[config.mk]
export PLATFORM = asap7
export DESIGN_NAME = mux_scan_capture_flat
export DESIGN_NICKNAME = d
export VERILOG_FILES = /design/src/rtl/mux_scan_capture_pkg.sv /design/src/rtl/mux_scan_capture_if.sv /design/src/rtl/dwell_counter.sv /design/src/rtl/mux_scan_capture.sv /design/src/flat_wrapper.sv
export SDC_FILE = /design/constraint.sdc
export NUM_CORES = 1
export LEC_CHECK = 0
export BUFFER_PORTS_ARGS = -buffer_cell BUFx2_ASAP7_75t_R
export CORE_UTILIZATION = 30
export CORNER = BC
export CTS_CLUSTER_SIZE = 25
export DETAILED_ROUTE_END_ITERATION = 6
export GPL_ROUTABILITY_DRIVEN = 0
export GPL_TIMING_DRIVEN = 0
export PLACE_DENSITY = 0.54
export SLEW_MARGIN = 20
export SYNTH_ARGS = -nofsm -noshare
export SYNTH_HDL_FRONTEND = slang
export SYNTH_SLANG_ARGS = --single-unit
[constraint.sdc]
# times in ps, capacitances in fF
create_clock -name clk -period 316 [get_ports clk]
set_clock_uncertainty 5 [all_clocks]
set_input_delay 47.4 -clock clk [delete_from_list [all_inputs] [get_ports clk]]
set_output_delay 47.4 -clock clk [all_outputs]
set_load 1 [all_outputs]
[src/rtl/mux_scan_capture_pkg.sv]
// -----------------------------------------------------------------------------
// mux_scan_capture_pkg
//   Shared constants and types for the mux scan/capture sequencer.
//   - IDLE/SCAN/DONE : state encodings
//   - NUM_CH         : channels scanned per frame (one captured bit each)
//   - SEL_W          : width of the mux select code
// -----------------------------------------------------------------------------
package mux_scan_capture_pkg;

    localparam logic [1:0] IDLE = 2'd0;
    localparam logic [1:0] SCAN = 2'd1;
    localparam logic [1:0] DONE = 2'd2;

    localparam int NUM_CH = 4;
    localparam int SEL_W  = 2;

    typedef enum logic [1:0] {
        S_IDLE = IDLE,
        S_SCAN = SCAN,
        S_DONE = DONE
    } state_e;

endpackage

[src/rtl/mux_scan_capture_if.sv]
// -----------------------------------------------------------------------------
// mux_scan_capture_if
//   Bundles the sequencer's control, mux-side and downstream handshake signals.
//   master : the sequencer (drives sel, out_data, out_valid, busy)
//   slave  : the environment (drives start, y_in, out_ready)
// -----------------------------------------------------------------------------
interface mux_scan_capture_if;
    import mux_scan_capture_pkg::*;

    logic              start;
    logic [SEL_W-1:0]  sel;
    logic              y_in;
    logic [NUM_CH-1:0] out_data;
    logic              out_valid;
    logic              out_ready;
    logic              busy;

    modport master (
        input  start, y_in, out_ready,
        output sel, out_data, out_valid, busy
    );

    modport slave (
        output start, y_in, out_ready,
        input  sel, out_data, out_valid, busy
    );

endinterface

[src/rtl/dwell_counter.sv]
// -----------------------------------------------------------------------------
// dwell_counter
//   Free-wrapping dwell timer: counts 0..DWELL-1 while enabled and flags the
//   last count so the owner can act once per dwell period.
//   clk, rst : clock, async active-high reset
//   clr      : synchronous clear (wins over en)
//   en       : advance the count
//   tc       : count is at DWELL-1
// -----------------------------------------------------------------------------
module dwell_counter #(
    parameter int CNT_W = 4,
    parameter int DWELL = 1
) (
    input  logic clk,
    input  logic rst,
    input  logic clr,
    input  logic en,
    output logic tc
);

    localparam logic [CNT_W-1:0] LAST = CNT_W'(DWELL - 1);

    logic [CNT_W-1:0] cnt;

    assign tc = (cnt == LAST);

    always_ff @(posedge clk or posedge rst) begin
        if (rst) begin
            cnt <= '0;
        end else if (clr) begin
            cnt <= '0;
        end else if (en) begin
            // wrap on terminal count so consecutive dwell periods need no clear
            cnt <= tc ? '0 : cnt + 1'b1;
        end
    end

endmodule

[src/rtl/mux_scan_capture.sv]
// -----------------------------------------------------------------------------
// mux_scan_capture
//   Drives the select of a 4:1 mux through codes 0..3, holding each for DWELL
//   cycles, samples the mux output at the end of each dwell, and presents the
//   packed 4-bit word downstream on a valid/ready handshake.
//   clk, rst      : clock, async active-high reset
//   bus.start     : request a frame (level; looked at in IDLE and on transfer)
//   bus.sel       : registered mux select
//   bus.y_in      : mux output
//   bus.out_data  : captured word, bit k sampled while sel == k
//   bus.out_valid : word available
//   bus.out_ready : downstream accepts
//   bus.busy      : state is not IDLE
// -----------------------------------------------------------------------------
module mux_scan_capture
    import mux_scan_capture_pkg::*;
#(
    parameter int DWELL = 1,
    parameter int CNT_W = 4
) (
    input  logic                clk,
    input  logic                rst,
    mux_scan_capture_if.master  bus
);

    localparam logic [SEL_W-1:0] LAST_CH = SEL_W'(NUM_CH - 1);

    state_e            state;
    logic [SEL_W-1:0]  ch;
    logic [SEL_W-1:0]  sel_q;
    logic [NUM_CH-1:0] data_q;
    logic              valid_q;
    logic              busy_q;
    logic              scanning;
    logic              tc;

    assign scanning = (state == S_SCAN);

    // Held clear outside SCAN, so every frame starts its first dwell at zero.
    dwell_counter #(
        .CNT_W (CNT_W),
        .DWELL (DWELL)
    ) u_dwell (
        .clk (clk),
        .rst (rst),
        .clr (!scanning),
        .en  (scanning),
        .tc  (tc)
    );

    always_ff @(posedge clk or posedge rst) begin
        if (rst) begin
            state   <= S_IDLE;
            ch      <= '0;
            sel_q   <= '0;
            data_q  <= '0;
            valid_q <= 1'b0;
            busy_q  <= 1'b0;
        end else begin
            case (state)
                S_IDLE: begin
                    sel_q <= '0;
                    if (bus.start) begin
                        state  <= S_SCAN;
                        ch     <= '0;
                        busy_q <= 1'b1;
                    end
                end
                S_SCAN: begin
                    if (tc) begin
                        data_q[ch] <= bus.y_in;
                        if (ch == LAST_CH) begin
                            state   <= S_DONE;
                            ch      <= '0;
                            sel_q   <= '0;
                            valid_q <= 1'b1;
                        end else begin
                            ch    <= ch + 1'b1;
                            sel_q <= ch + 1'b1;
                        end
                    end
                end
                S_DONE: begin
                    // start only matters on the transfer edge; data is frozen
                    if (bus.out_ready) begin
                        valid_q <= 1'b0;
                        ch      <= '0;
                        if (bus.start) begin
                            state <= S_SCAN;
                        end else begin
                            state  <= S_IDLE;
                            busy_q <= 1'b0;
                        end
                    end
                end
                default: begin
                    state   <= S_IDLE;
                    ch      <= '0;
                    sel_q   <= '0;
                    valid_q <= 1'b0;
                    busy_q  <= 1'b0;
                end
            endcase
        end
    end

    assign bus.sel       = sel_q;
    assign bus.out_data  = data_q;
    assign bus.out_valid = valid_q;
    assign bus.busy      = busy_q;

endmodule

[src/flat_wrapper.sv]
// flat-port wrapper written by rule: the top's interface ports become plain ports
module mux_scan_capture_flat import mux_scan_capture_pkg::*;
#(
    parameter int DWELL = 1,
    parameter int CNT_W = 4
)
  (clk, rst, bus_start, bus_y_in, bus_out_ready, bus_sel, bus_out_data, bus_out_valid, bus_busy);
  mux_scan_capture_if bus_i ();
  input  logic clk;
  input  logic rst;
  input wire logic [$bits(bus_i.start)-1:0] bus_start;
  input wire logic [$bits(bus_i.y_in)-1:0] bus_y_in;
  input wire logic [$bits(bus_i.out_ready)-1:0] bus_out_ready;
  output wire logic [$bits(bus_i.sel)-1:0] bus_sel;
  output wire logic [$bits(bus_i.out_data)-1:0] bus_out_data;
  output wire logic [$bits(bus_i.out_valid)-1:0] bus_out_valid;
  output wire logic [$bits(bus_i.busy)-1:0] bus_busy;
  assign bus_i.start = bus_start;
  assign bus_i.y_in = bus_y_in;
  assign bus_i.out_ready = bus_out_ready;
  assign bus_sel = bus_i.sel;
  assign bus_out_data = bus_i.out_data;
  assign bus_out_valid = bus_i.out_valid;
  assign bus_busy = bus_i.busy;
  mux_scan_capture #(.DWELL(DWELL), .CNT_W(CNT_W)) u_core (.clk(clk), .rst(rst), .bus(bus_i));
endmodule
[asap7_excerpts/config.mk]
# From asap7/config.mk (excerpt)
# A value set with ?= is a default, which the design's own settings replace.
export DONT_USE_CELLS          = *x1p*_ASAP7* *xp*_ASAP7*
export DONT_USE_CELLS          += SDF* ICG*
export IO_PLACER_H             ?= M4
export IO_PLACER_V             ?= M5
export MIN_ROUTING_LAYER       ?= M2
export MIN_CLK_ROUTING_LAYER   ?= M4
export MAX_ROUTING_LAYER       ?= M7
[asap7_excerpts/tech.lef]
# From asap7/lef/asap7_tech_1x_201209.lef (excerpt)
LAYER M1
  TYPE ROUTING ;
  DIRECTION VERTICAL ;
  PITCH 0.036 ;
  WIDTH 0.018 ;
END M1
LAYER M2
  TYPE ROUTING ;
  DIRECTION HORIZONTAL ;
  WIDTH 0.018 ;
  PITCH 0.045 0.036 ;
END M2
LAYER M3
  TYPE ROUTING ;
  DIRECTION VERTICAL ;
  PITCH 0.036 ;
  WIDTH 0.018 ;
END M3
LAYER M4
  TYPE ROUTING ;
  DIRECTION HORIZONTAL ;
  PITCH 0.048 ;
  WIDTH 0.024 ;
END M4
LAYER M5
  TYPE ROUTING ;
  DIRECTION VERTICAL ;
  PITCH 0.048 ;
  WIDTH 0.024 ;
END M5
LAYER M6
  TYPE ROUTING ;
  DIRECTION HORIZONTAL ;
  PITCH 0.064 ;
  WIDTH 0.032 ;
END M6
LAYER M7
  TYPE ROUTING ;
  DIRECTION VERTICAL ;
  PITCH 0.064 ;
  WIDTH 0.032 ;
  TYPE ROUTING ;
  DIRECTION VERTICAL ;
END M7
# From asap7/lef/asap7sc7p5t_28_R_1x_220121a.lef (excerpt)
SITE asap7sc7p5t
  CLASS CORE ;
  SIZE 0.054 BY 0.270 ;
END asap7sc7p5t
[asap7_excerpts/setRC.tcl]
# From asap7/setRC.tcl (excerpt)
# Resistance in kohm and capacitance in fF, per um of wire. Final timing uses extracted values instead.
set_layer_rc -layer M2 -resistance 4.62311E-02 -capacitance 1.84542E-01
set_layer_rc -layer M3 -resistance 3.63251E-02 -capacitance 1.53955E-01
set_layer_rc -layer M4 -resistance 2.03083E-02 -capacitance 1.89434E-01
set_layer_rc -layer M5 -resistance 1.93005E-02 -capacitance 1.71593E-01
set_layer_rc -layer M6 -resistance 1.18619E-02 -capacitance 1.76146E-01
set_layer_rc -layer M7 -resistance 1.25311E-02 -capacitance 1.47030E-01
set_wire_rc -signal -resistance 3.23151E-02 -capacitance 1.73323E-01
set_wire_rc -clock -resistance 5.13971E-02 -capacitance 1.44549E-01
[asap7_excerpts/cells.lib]
/* Parts of the Liberty data used for synthesis and timing (excerpt, values as in the source). It
   holds, for a selection of cell families, the type with the most instances after synthesis. It
   also covers part of the worst setup path after layout. Some of that path's arcs have their delay
   table, in full. The other tables are samples, cut to their first index points. All files have the
   units and conditions of the first. Everything else is left out. */
/* asap7/lib/NLDM/asap7sc7p5t_AO_RVT_FF_nldm_211120.lib.gz */
library (asap7sc7p5t_AO_RVT_FF_nldm_211120) {
  delay_model : table_lookup;
  capacitive_load_unit (1,ff);
  leakage_power_unit : "1pW";
  time_unit : "1ps";
  voltage_unit : "1V";
  nom_temperature : 0;
  nom_voltage : 0.77;
  operating_conditions (PVT_0P77V_0C) {
    process : 1;
    temperature : 0;
    voltage : 0.77;
  }
  cell (AO21x1_ASAP7_75t_R) {
    area : 0.08748;
    leakage_power () {
      value : 82.0151;
    }
    pin (Y) {
      direction : output;
      function : "(A1 * A2) + (B)";
    }
    pin (A1) {
      direction : input;
      capacitance : 0.620008;
      rise_capacitance : 0.620008;
      fall_capacitance : 0.611597;
    }
    pin (A2) {
      direction : input;
      capacitance : 0.634173;
      rise_capacitance : 0.634173;
      fall_capacitance : 0.634001;
    }
    pin (B) {
      direction : input;
      capacitance : 0.634463;
      rise_capacitance : 0.626818;
      fall_capacitance : 0.634463;
    }
  }
}
/* asap7/lib/NLDM/asap7sc7p5t_INVBUF_RVT_FF_nldm_220122.lib.gz */
library (asap7sc7p5t_INVBUF_RVT_FF_nldm_211120) {
  lu_table_template (delay_template_7x7_x1) {
    variable_1 : input_net_transition;
    variable_2 : total_output_net_capacitance;
  }
  cell (BUFx6f_ASAP7_75t_R) {
    area : 0.1458;
    pin (Y) {
      direction : output;
      function : "A";
      timing () {
        related_pin : "A";
        timing_sense : positive_unate;
        timing_type : combinational;
        cell_rise (delay_template_7x7_x1) {
          index_1 ("5, 10, 20, 40, 80, 160, 320");
          index_2 ("2.88, 5.76, 11.52, 23.04, 46.08, 92.16, 184.32");
          values ( \
            "11.1796, 12.8783, 15.8158, 21.211, 31.6714, 52.4367, 93.878", \
            "12.7552, 14.4453, 17.3573, 22.7503, 33.1754, 54.0266, 95.4381", \
            "15.2904, 17.0001, 19.9247, 25.3504, 35.7968, 56.5456, 97.9057", \
            "18.7636, 20.5212, 23.5191, 28.9429, 39.4394, 60.216, 101.649", \
            "23.2679, 25.1298, 28.2278, 33.6601, 44.03, 64.9119, 106.453", \
            "28.7549, 30.8306, 34.1025, 39.6278, 50.11, 70.8639, 112.367", \
            "34.8474, 37.2272, 40.9109, 46.8083, 57.3144, 77.7961, 119.399" \
          );
        }
      }
    }
    pin (A) {
      direction : input;
      capacitance : 1.33316;
      rise_capacitance : 1.33316;
      fall_capacitance : 1.32962;
    }
  }
  cell (INVx1_ASAP7_75t_R) {
    area : 0.04374;
    leakage_power () {
      value : 32.6162;
    }
    pin (Y) {
      direction : output;
      function : "!A";
    }
    pin (A) {
      direction : input;
      capacitance : 0.683716;
      rise_capacitance : 0.683678;
      fall_capacitance : 0.683716;
    }
  }
}
/* asap7/lib/NLDM/asap7sc7p5t_SIMPLE_RVT_FF_nldm_211120.lib.gz */
library (asap7sc7p5t_SIMPLE_RVT_FF_nldm_250407) {
  lu_table_template (delay_template_7x7) {
    variable_1 : input_net_transition;
    variable_2 : total_output_net_capacitance;
  }
  cell (AND5x1_ASAP7_75t_R) {
    area : 0.11664;
    pin (Y) {
      direction : output;
      function : "(A * B * C * D * E)";
      timing () {
        related_pin : "E";
        timing_sense : positive_unate;
        timing_type : combinational;
        cell_rise (delay_template_7x7) {
          index_1 ("5, 10, 20, 40, 80, 160, 320");
          index_2 ("5.76, 11.52, 23.04, 46.08, 92.16, 184.32, 368.64");
          values ( \
            "43.2578, 59.1709, 89.6439, 150.047, 270.696, 511.982, 994.54", \
            "43.8972, 59.8088, 90.289, 150.695, 271.353, 512.637, 995.199", \
            "44.9093, 60.8201, 91.3055, 151.713, 272.375, 513.65, 996.222", \
            "46.409, 62.3741, 92.8587, 153.265, 273.958, 515.273, 997.767", \
            "48.3382, 64.4848, 95.0437, 155.468, 276.129, 517.412, 999.794", \
            "50.8556, 67.048, 97.7565, 158.387, 279.02, 520.261, 1002.79", \
            "53.7411, 70.4502, 101.435, 162.136, 283.054, 524.286, 1006.66" \
          );
        }
      }
    }
    pin (A) {
      direction : input;
      capacitance : 0.565781;
      rise_capacitance : 0.563914;
      fall_capacitance : 0.565781;
    }
    pin (B) {
      direction : input;
      capacitance : 0.521039;
      rise_capacitance : 0.521039;
      fall_capacitance : 0.510908;
    }
    pin (C) {
      direction : input;
      capacitance : 0.519626;
      rise_capacitance : 0.519626;
      fall_capacitance : 0.508592;
    }
    pin (D) {
      direction : input;
      capacitance : 0.519304;
      rise_capacitance : 0.519304;
      fall_capacitance : 0.507665;
    }
    pin (E) {
      direction : input;
      capacitance : 0.560405;
      rise_capacitance : 0.560405;
      fall_capacitance : 0.547897;
    }
  }
}
/* asap7/lib/NLDM/asap7sc7p5t_SEQ_RVT_FF_nldm_220123.lib */
library (asap7sc7p5t_SEQ_RVT_FF_nldm_220123) {
  power_lut_template (passive_power_template_7x1) {
    variable_1 : input_transition_time;
  }
  cell (DFFASRHQNx1_ASAP7_75t_R) {
    area : 0.37908;
    leakage_power () {
      value : 190.671;
    }
    pin (QN) {
      direction : output;
      function : "IQN";
    }
    pin (CLK) {
      direction : input;
      capacitance : 0.503152;
      rise_capacitance : 0.503152;
      fall_capacitance : 0.502958;
      internal_power () {
        when : "(!D * !RESETN * !SETN * !QN)";
        rise_power (passive_power_template_7x1) {
          index_1 ("5, 10");
          values ( \
            "0.3345, 0.32966" \
          );
        }
      }
    }
    pin (D) {
      direction : input;
      capacitance : 0.623429;
      rise_capacitance : 0.623429;
      fall_capacitance : 0.620511;
    }
    pin (RESETN) {
      direction : input;
      capacitance : 0.802909;
      rise_capacitance : 0.802909;
      fall_capacitance : 0.800303;
    }
    pin (SETN) {
      direction : input;
      capacitance : 1.16446;
      rise_capacitance : 1.16211;
      fall_capacitance : 1.16446;
    }
    ff (IQN,IQNN) {
      clear : "!SETN";
      clocked_on : "CLK";
      next_state : "!D";
      preset : "!RESETN";
    }
  }
}
## After elaboration in Yosys (flattened, before gate mapping)

Index checks and enable logic that the tools add are counted.

- Output and inout bits: 8
- Word-level logic and storage cells: 56
- Bits of input ports: 5
- Bits in registers: 16

- Bitwise logic cells: 3
- $add $sub $neg: 2
- Multiplexer cells: 25
- $lt $le $gt $ge: 2
- Equal/unequal tests: 8
- Reduce and logical (&&, ||, !) cells: 9

Operators with widths:

| operator | count |
|---|---|
| 2-bit two-way mux | 8 |
| 2-bit one-hot mux with 3 select lines | 2 |
| 4-bit AND reduction | 3 |
| 2-bit inequality test, second input constant | 5 |
| 1-bit two-way mux | 8 |
| 4-bit two-way mux | 2 |
| 1-bit one-hot mux with 3 select lines | 2 |
| 4-bit by 1-bit adder with 4-bit output, second input constant | 1 |
| 4-bit bitwise mux | 1 |
| 2-bit == test, second input constant | 2 |
| 4-bit logical NOT | 1 |
| 2-bit one-hot mux with 2 select lines | 1 |
| 2-bit AND reduction | 2 |
| 2-bit by 3-bit less-than comparator with 1-bit output, second input constant | 1 |
| 1-bit NOT | 3 |
| 3-bit AND reduction | 1 |
| 2-bit by 1-bit adder with 2-bit output, second input constant | 1 |
| 1-bit demux with 2-bit select | 1 |
| 2-bit by 1-bit == test with 1-bit output, second input constant | 1 |
| 2-bit by 1-bit >= comparator with 1-bit output, second input constant | 1 |
| 2-bit logical NOT | 1 |
| 1-bit logical AND | 1 |

## Longest topological paths before layout

- Depth after elaboration: 5
- Mapped depth: 5
- Gate-level depth less buffers: 4

## Modules after synthesis

From an unflattened synthesis, not the netlist that was laid out.

- Cells, all modules: 98
- Area, all modules: 13.618 um^2

By module, submodules not included:

| module | area an instance (um^2) | sequential area each (um^2) | cells each | times used |
|---|---|---|---|---|
| mux_scan_capture | 10.046 | 4.549 | 72 | 1 |
| dwell_counter | 3.572 | 1.516 | 26 | 1 |

## Worst setup path after synthesis

Ideal clock, no wire load.

- Path kind: register -> register
- Start point: register u_core.u_dwell.cnt[0]
- End point: register u_core.data_q[2] (netlist: u_core.bus.out_data[2])
- Buffers on the path: 1
- Library setup time: 14.6 ps
- Period minus slack after synthesis: 162.7 ps
- Arrival: 143.1 ps
- Data required time: 296.4 ps
- Cell stages (with the launch flop): 5
- Setup slack: 153.3 ps
- Cells stage by stage: DFFASRHQNx1 -> AND4x1 -> BUFx6f -> AND5x1 -> OA21x2

- Word-level cells in the longest chain between the ends: 2

Ends and longest elaborated chain:

| element | RTL line | source |
|---|---|---|
| from (decl) | dwell_counter.sv:23 | `logic [CNT_W-1:0] cnt;` |
| from (signal assigned) | dwell_counter.sv:34 | `cnt <= tc ? '0 : cnt + 1'b1;` |
| 4-bit logical NOT | dwell_counter.sv:25 | `assign tc = (cnt == LAST);` |
| 2-bit AND reduction (no line) | - |  |
| to (signal, indexed assignment) | mux_scan_capture.sv:71 | `data_q[ch] <= bus.y_in;` |
| to (decl) | mux_scan_capture.sv:31 | `logic [NUM_CH-1:0] data_q;` |

No other way between the ends.
A chain may end at the register's enable or synchronous reset.

## Final worst setup path

Same ends and word-level chain as after synthesis.

## Use of the excerpt's cells after synthesis

Cells by type:

| library cell | count | area of all instances (um^2) |
|---|---|---|
| DFFASRHQNx1 | 16 | 6.065 |
| INVx1 | 15 | 0.656 |
| AO21x1 | 8 | 0.700 |
| AND5x1 | 2 | 0.233 |
| BUFx6f | 1 | 0.146 |
| other types (15) | 40 | 4.126 |
| all cells | 82 | 11.926 |

## Worst setup path after layout, arc by arc

Extracted parasitics: loads include the wires, and delays are computed at the effective capacitance, not at the whole load.

- Path kind: register -> register
- Clock arrival at the launching flip-flop: 32.4 ps

Arc by arc:

| library cell | timing arc | transitions | input wire delay (ps) | input transition (ps) | fanout | load capacitance (fF) | cell delay (ps) | arrival at the output (ps) |
|---|---|---|---|---|---|---|---|---|
| DFFASRHQNx1 | CLK->QN | rise->rise | 0.0 | 21.3 | 5 | 4.50 | 56.1 | 88.4 |
| AND4x1 | C->Y | rise->rise | 0.4 | 38.2 | 1 | 1.41 | 28.2 | 117.0 |
| BUFx6f | A->Y | rise->rise | 0.1 | 15.0 | 10 | 9.76 | 17.3 | 134.5 |
| AND5x1 | E->Y | rise->rise | 1.1 | 14.4 | 2 | 1.96 | 33.8 | 169.4 |
| OA21x2 | A2->Y | rise->rise | 0.2 | 19.6 | 1 | 0.72 | 17.9 | 187.5 |

- Arrival: 187.6 ps
- Data required time: 330.6 ps
- Setup slack: 143.0 ps

==> metrics.cfg <==
[clock_tree]
post_cts_resized = 0
clk_latency_ps = 32
clk_pin_slew_ps = 21
cts_tree = built
root_buffer = BUFx2
cts_made_buffers = 3
cts_sinks = 16
htree_levels = 1
postCtsHoldBufs = 0
cts_buffer_depth = 2
post-cts-setup-buffers = 0

[final_layout]
n_antenna_cell = 0
syn_to_final_growth_pct = 27.4
drive_above_1_share_pct = 31.9
mostFrequentLayoutCells = BUFx2, DFFASRHQNx1, TIEHIx1
layout_commonest_cell = BUFx2
nNetsFinal = 119

[routing]
via_per_inst = 5.26
num_vias = 836
drt_iter0_markers = 30
dr.pass1.iters = 2
drt-wirelength-per-cell_um = 1.28
drc = 0
routed_wl_um = 204
ant_nets = 0

[pwr]
ir_drop_mv = 5.49
p_leak_nw = 6.86
p_per_area_nw_per_um2 = 22800

[floorplanning]
ios = 13
die_area_um2 = 69.0
initial_utilization_pct = 30.7
die_h_um = 8.31
dieWidth_um = 8.31
core_area_um2 = 38.9
core.rowCount = 23

[synth]
synth-seq-cells = 16
avgSynthCellArea_um2 = 0.145
syn_inst = 82
syn_area_um2 = 11.9
ys_types = 20
yosys_warnings = 1
ys_seq_area_share_pct = 50.9

[worst_setup_path]
crit_path_end_kind = register
crit_fanout = 10
cp_data_arrival_time_ps = 188
cp-start-kind = register
worstSetupPathType = register to register
worstPathRequired_ps = 331

[placed_design]
hpwl_um = 145
place.port_buffers = 12
pre_cts_slack_ps = 148

[outcome]
status = finished clean

[grt]
grt_start_max_net_pins = 17
track_usage_pct = 4.03
grt_pass1_wl_um = 349
grt_pass1_vias = 780
grt_overflow = 0

[sta]
rsz0062_at_grt = false
drv_slew = 0
fin_crit_ps = 173
finalHoldViolations = 0
worst_slack_ps = 143
tns_ps = 0
fin_crit_sh_pct = 54.7
maxSlewHeadroom_pct = 68.1
fmax_mhz = 5780
setup_viol = 0
worst_pin_slew_ps = 102

[flow_run]
cap_viol_max_count = 0

[worst_hold_path]
hp-class = input pin to async pin

## worst paths after layout
check	from	depth (start not counted)	end	slack, ps
worst max-delay path	u_core.u_dwell.cnt[0]$_DFF_PP0_	4	u_core.bus.out_data[2]$_DFFE_PP0P_	143
worst min-delay path	rst	2	u_core.bus.out_data[0]$_DFFE_PP0P_	30
worst max register to register	u_core.u_dwell.cnt[0]$_DFF_PP0_	4	u_core.bus.out_data[2]$_DFFE_PP0P_	143
worst min register to register	u_core.bus.sel[0]$_DFFE_PP0P_	2	u_core.bus.sel[0]$_DFFE_PP0P_	42
max in group asynchronous	rst	2	u_core.state[0]$_DFFE_PP0P_	258
min in group clk	bus_out_ready	3	u_core.state[1]$_DFFE_PP0P_	33
## metrics by stage
| step | total power, mW | std cells | hold WS (ps) | instance area [um2] | util [%] |
|---|---|---|---|---|---|
| floorplan | 0.263 | 97 | 42.7 | 12.6 | - |
| global placement | 0.297 | 155 | 41.9 | 14.8 | 38.0 |
| detailed placement | 0.298 | 155 | 42.5 | 14.8 | 38.0 |
| CTS | 0.349 | 159 | 31.0 | 15.2 | 39.1 |
| global route | 0.361 | 159 | 31.4 | 15.2 | 39.1 |
| finish | 0.346 | 159 | 30.1 | 15.2 | 39.1 |
## kinds of logic after synthesis
group,synth area share (%)
buf+inv,7.95
xor+xnor,2.69
simple gates,20.9
compound gates,17.2
other cells,0.367
flops,50.9
## worst max-delay path, stage by stage, from the launching register on
cell	delay (ps)
DFFASRHQNx1	56
AND4x1	28
BUFx6f	17
AND5x1	34
OA21x2	18
## area by class of cell
cell class                 instances  area (um2)
clock buffer                       4       0.394
tie                               16       0.700
buffer                             3       0.292
tap                               46        1.34
sequential                        16        6.07
inverter                          15       0.656
fill                             206        23.7
timing repair buffer              12       0.875
multi-input combinational         47        4.87
## synth_stat cells
cell / instances / share of area (%)
AND2x2: 5 / 3.7
AND3x1: 5 / 3.7
AND4x1: 3 / 2.6
AND5x1: 2 / 2.0
AO21x1: 8 / 5.9
AO32x1: 2 / 2.0
BUFx2: 2 / 1.2
BUFx6f: 1 / 1.2
DFFASRHQNx1: 16 / 51
INVx1: 15 / 5.5
NAND2x1: 6 / 4.4
NOR2x1: 2 / 1.5
NOR3x2: 1 / 2.4
OA211x2: 3 / 2.9
OA21x2: 5 / 4.3
OA22x2: 1 / 1.2
OAI21x1: 1 / 0.98
OR3x1: 1 / 0.73
TIEHIx1: 1 / 0.37
XOR2x2: 2 / 2.7
## state kept, by name (all words and copies together) (netlist names)
name / count
u_core.state: 2
u_core.bus.sel: 2
u_core.bus.out_data: 4
u_core.bus.out_valid: 1
u_core.ch: 2
u_core.bus.busy: 1
u_core.u_dwell.cnt: 4
## routing by layer
layer  wire length [um]  track usage, %  part of all wire [%]  vias to the layer above
M1                    -               -                     -                      318
M5                    4           0.769                   2.0                        0
M2                   87            9.03                    43                      477
M3                   98            7.74                    48                       33
M4                   14            2.20                   6.9                        8
M6                    0               0                     0                        0
M7                    0               0                     0                        -
## where the power goes
group | leakage, nW | switching [mW] | internal [mW]
Sequential | 1.81 | 0.0149 | 0.108
Combinational | 4.77 | 0.0835 | 0.0879
Clock | 0.283 | 0.0247 | 0.0270
Note: power is estimated with default switching activity, not from simulation.
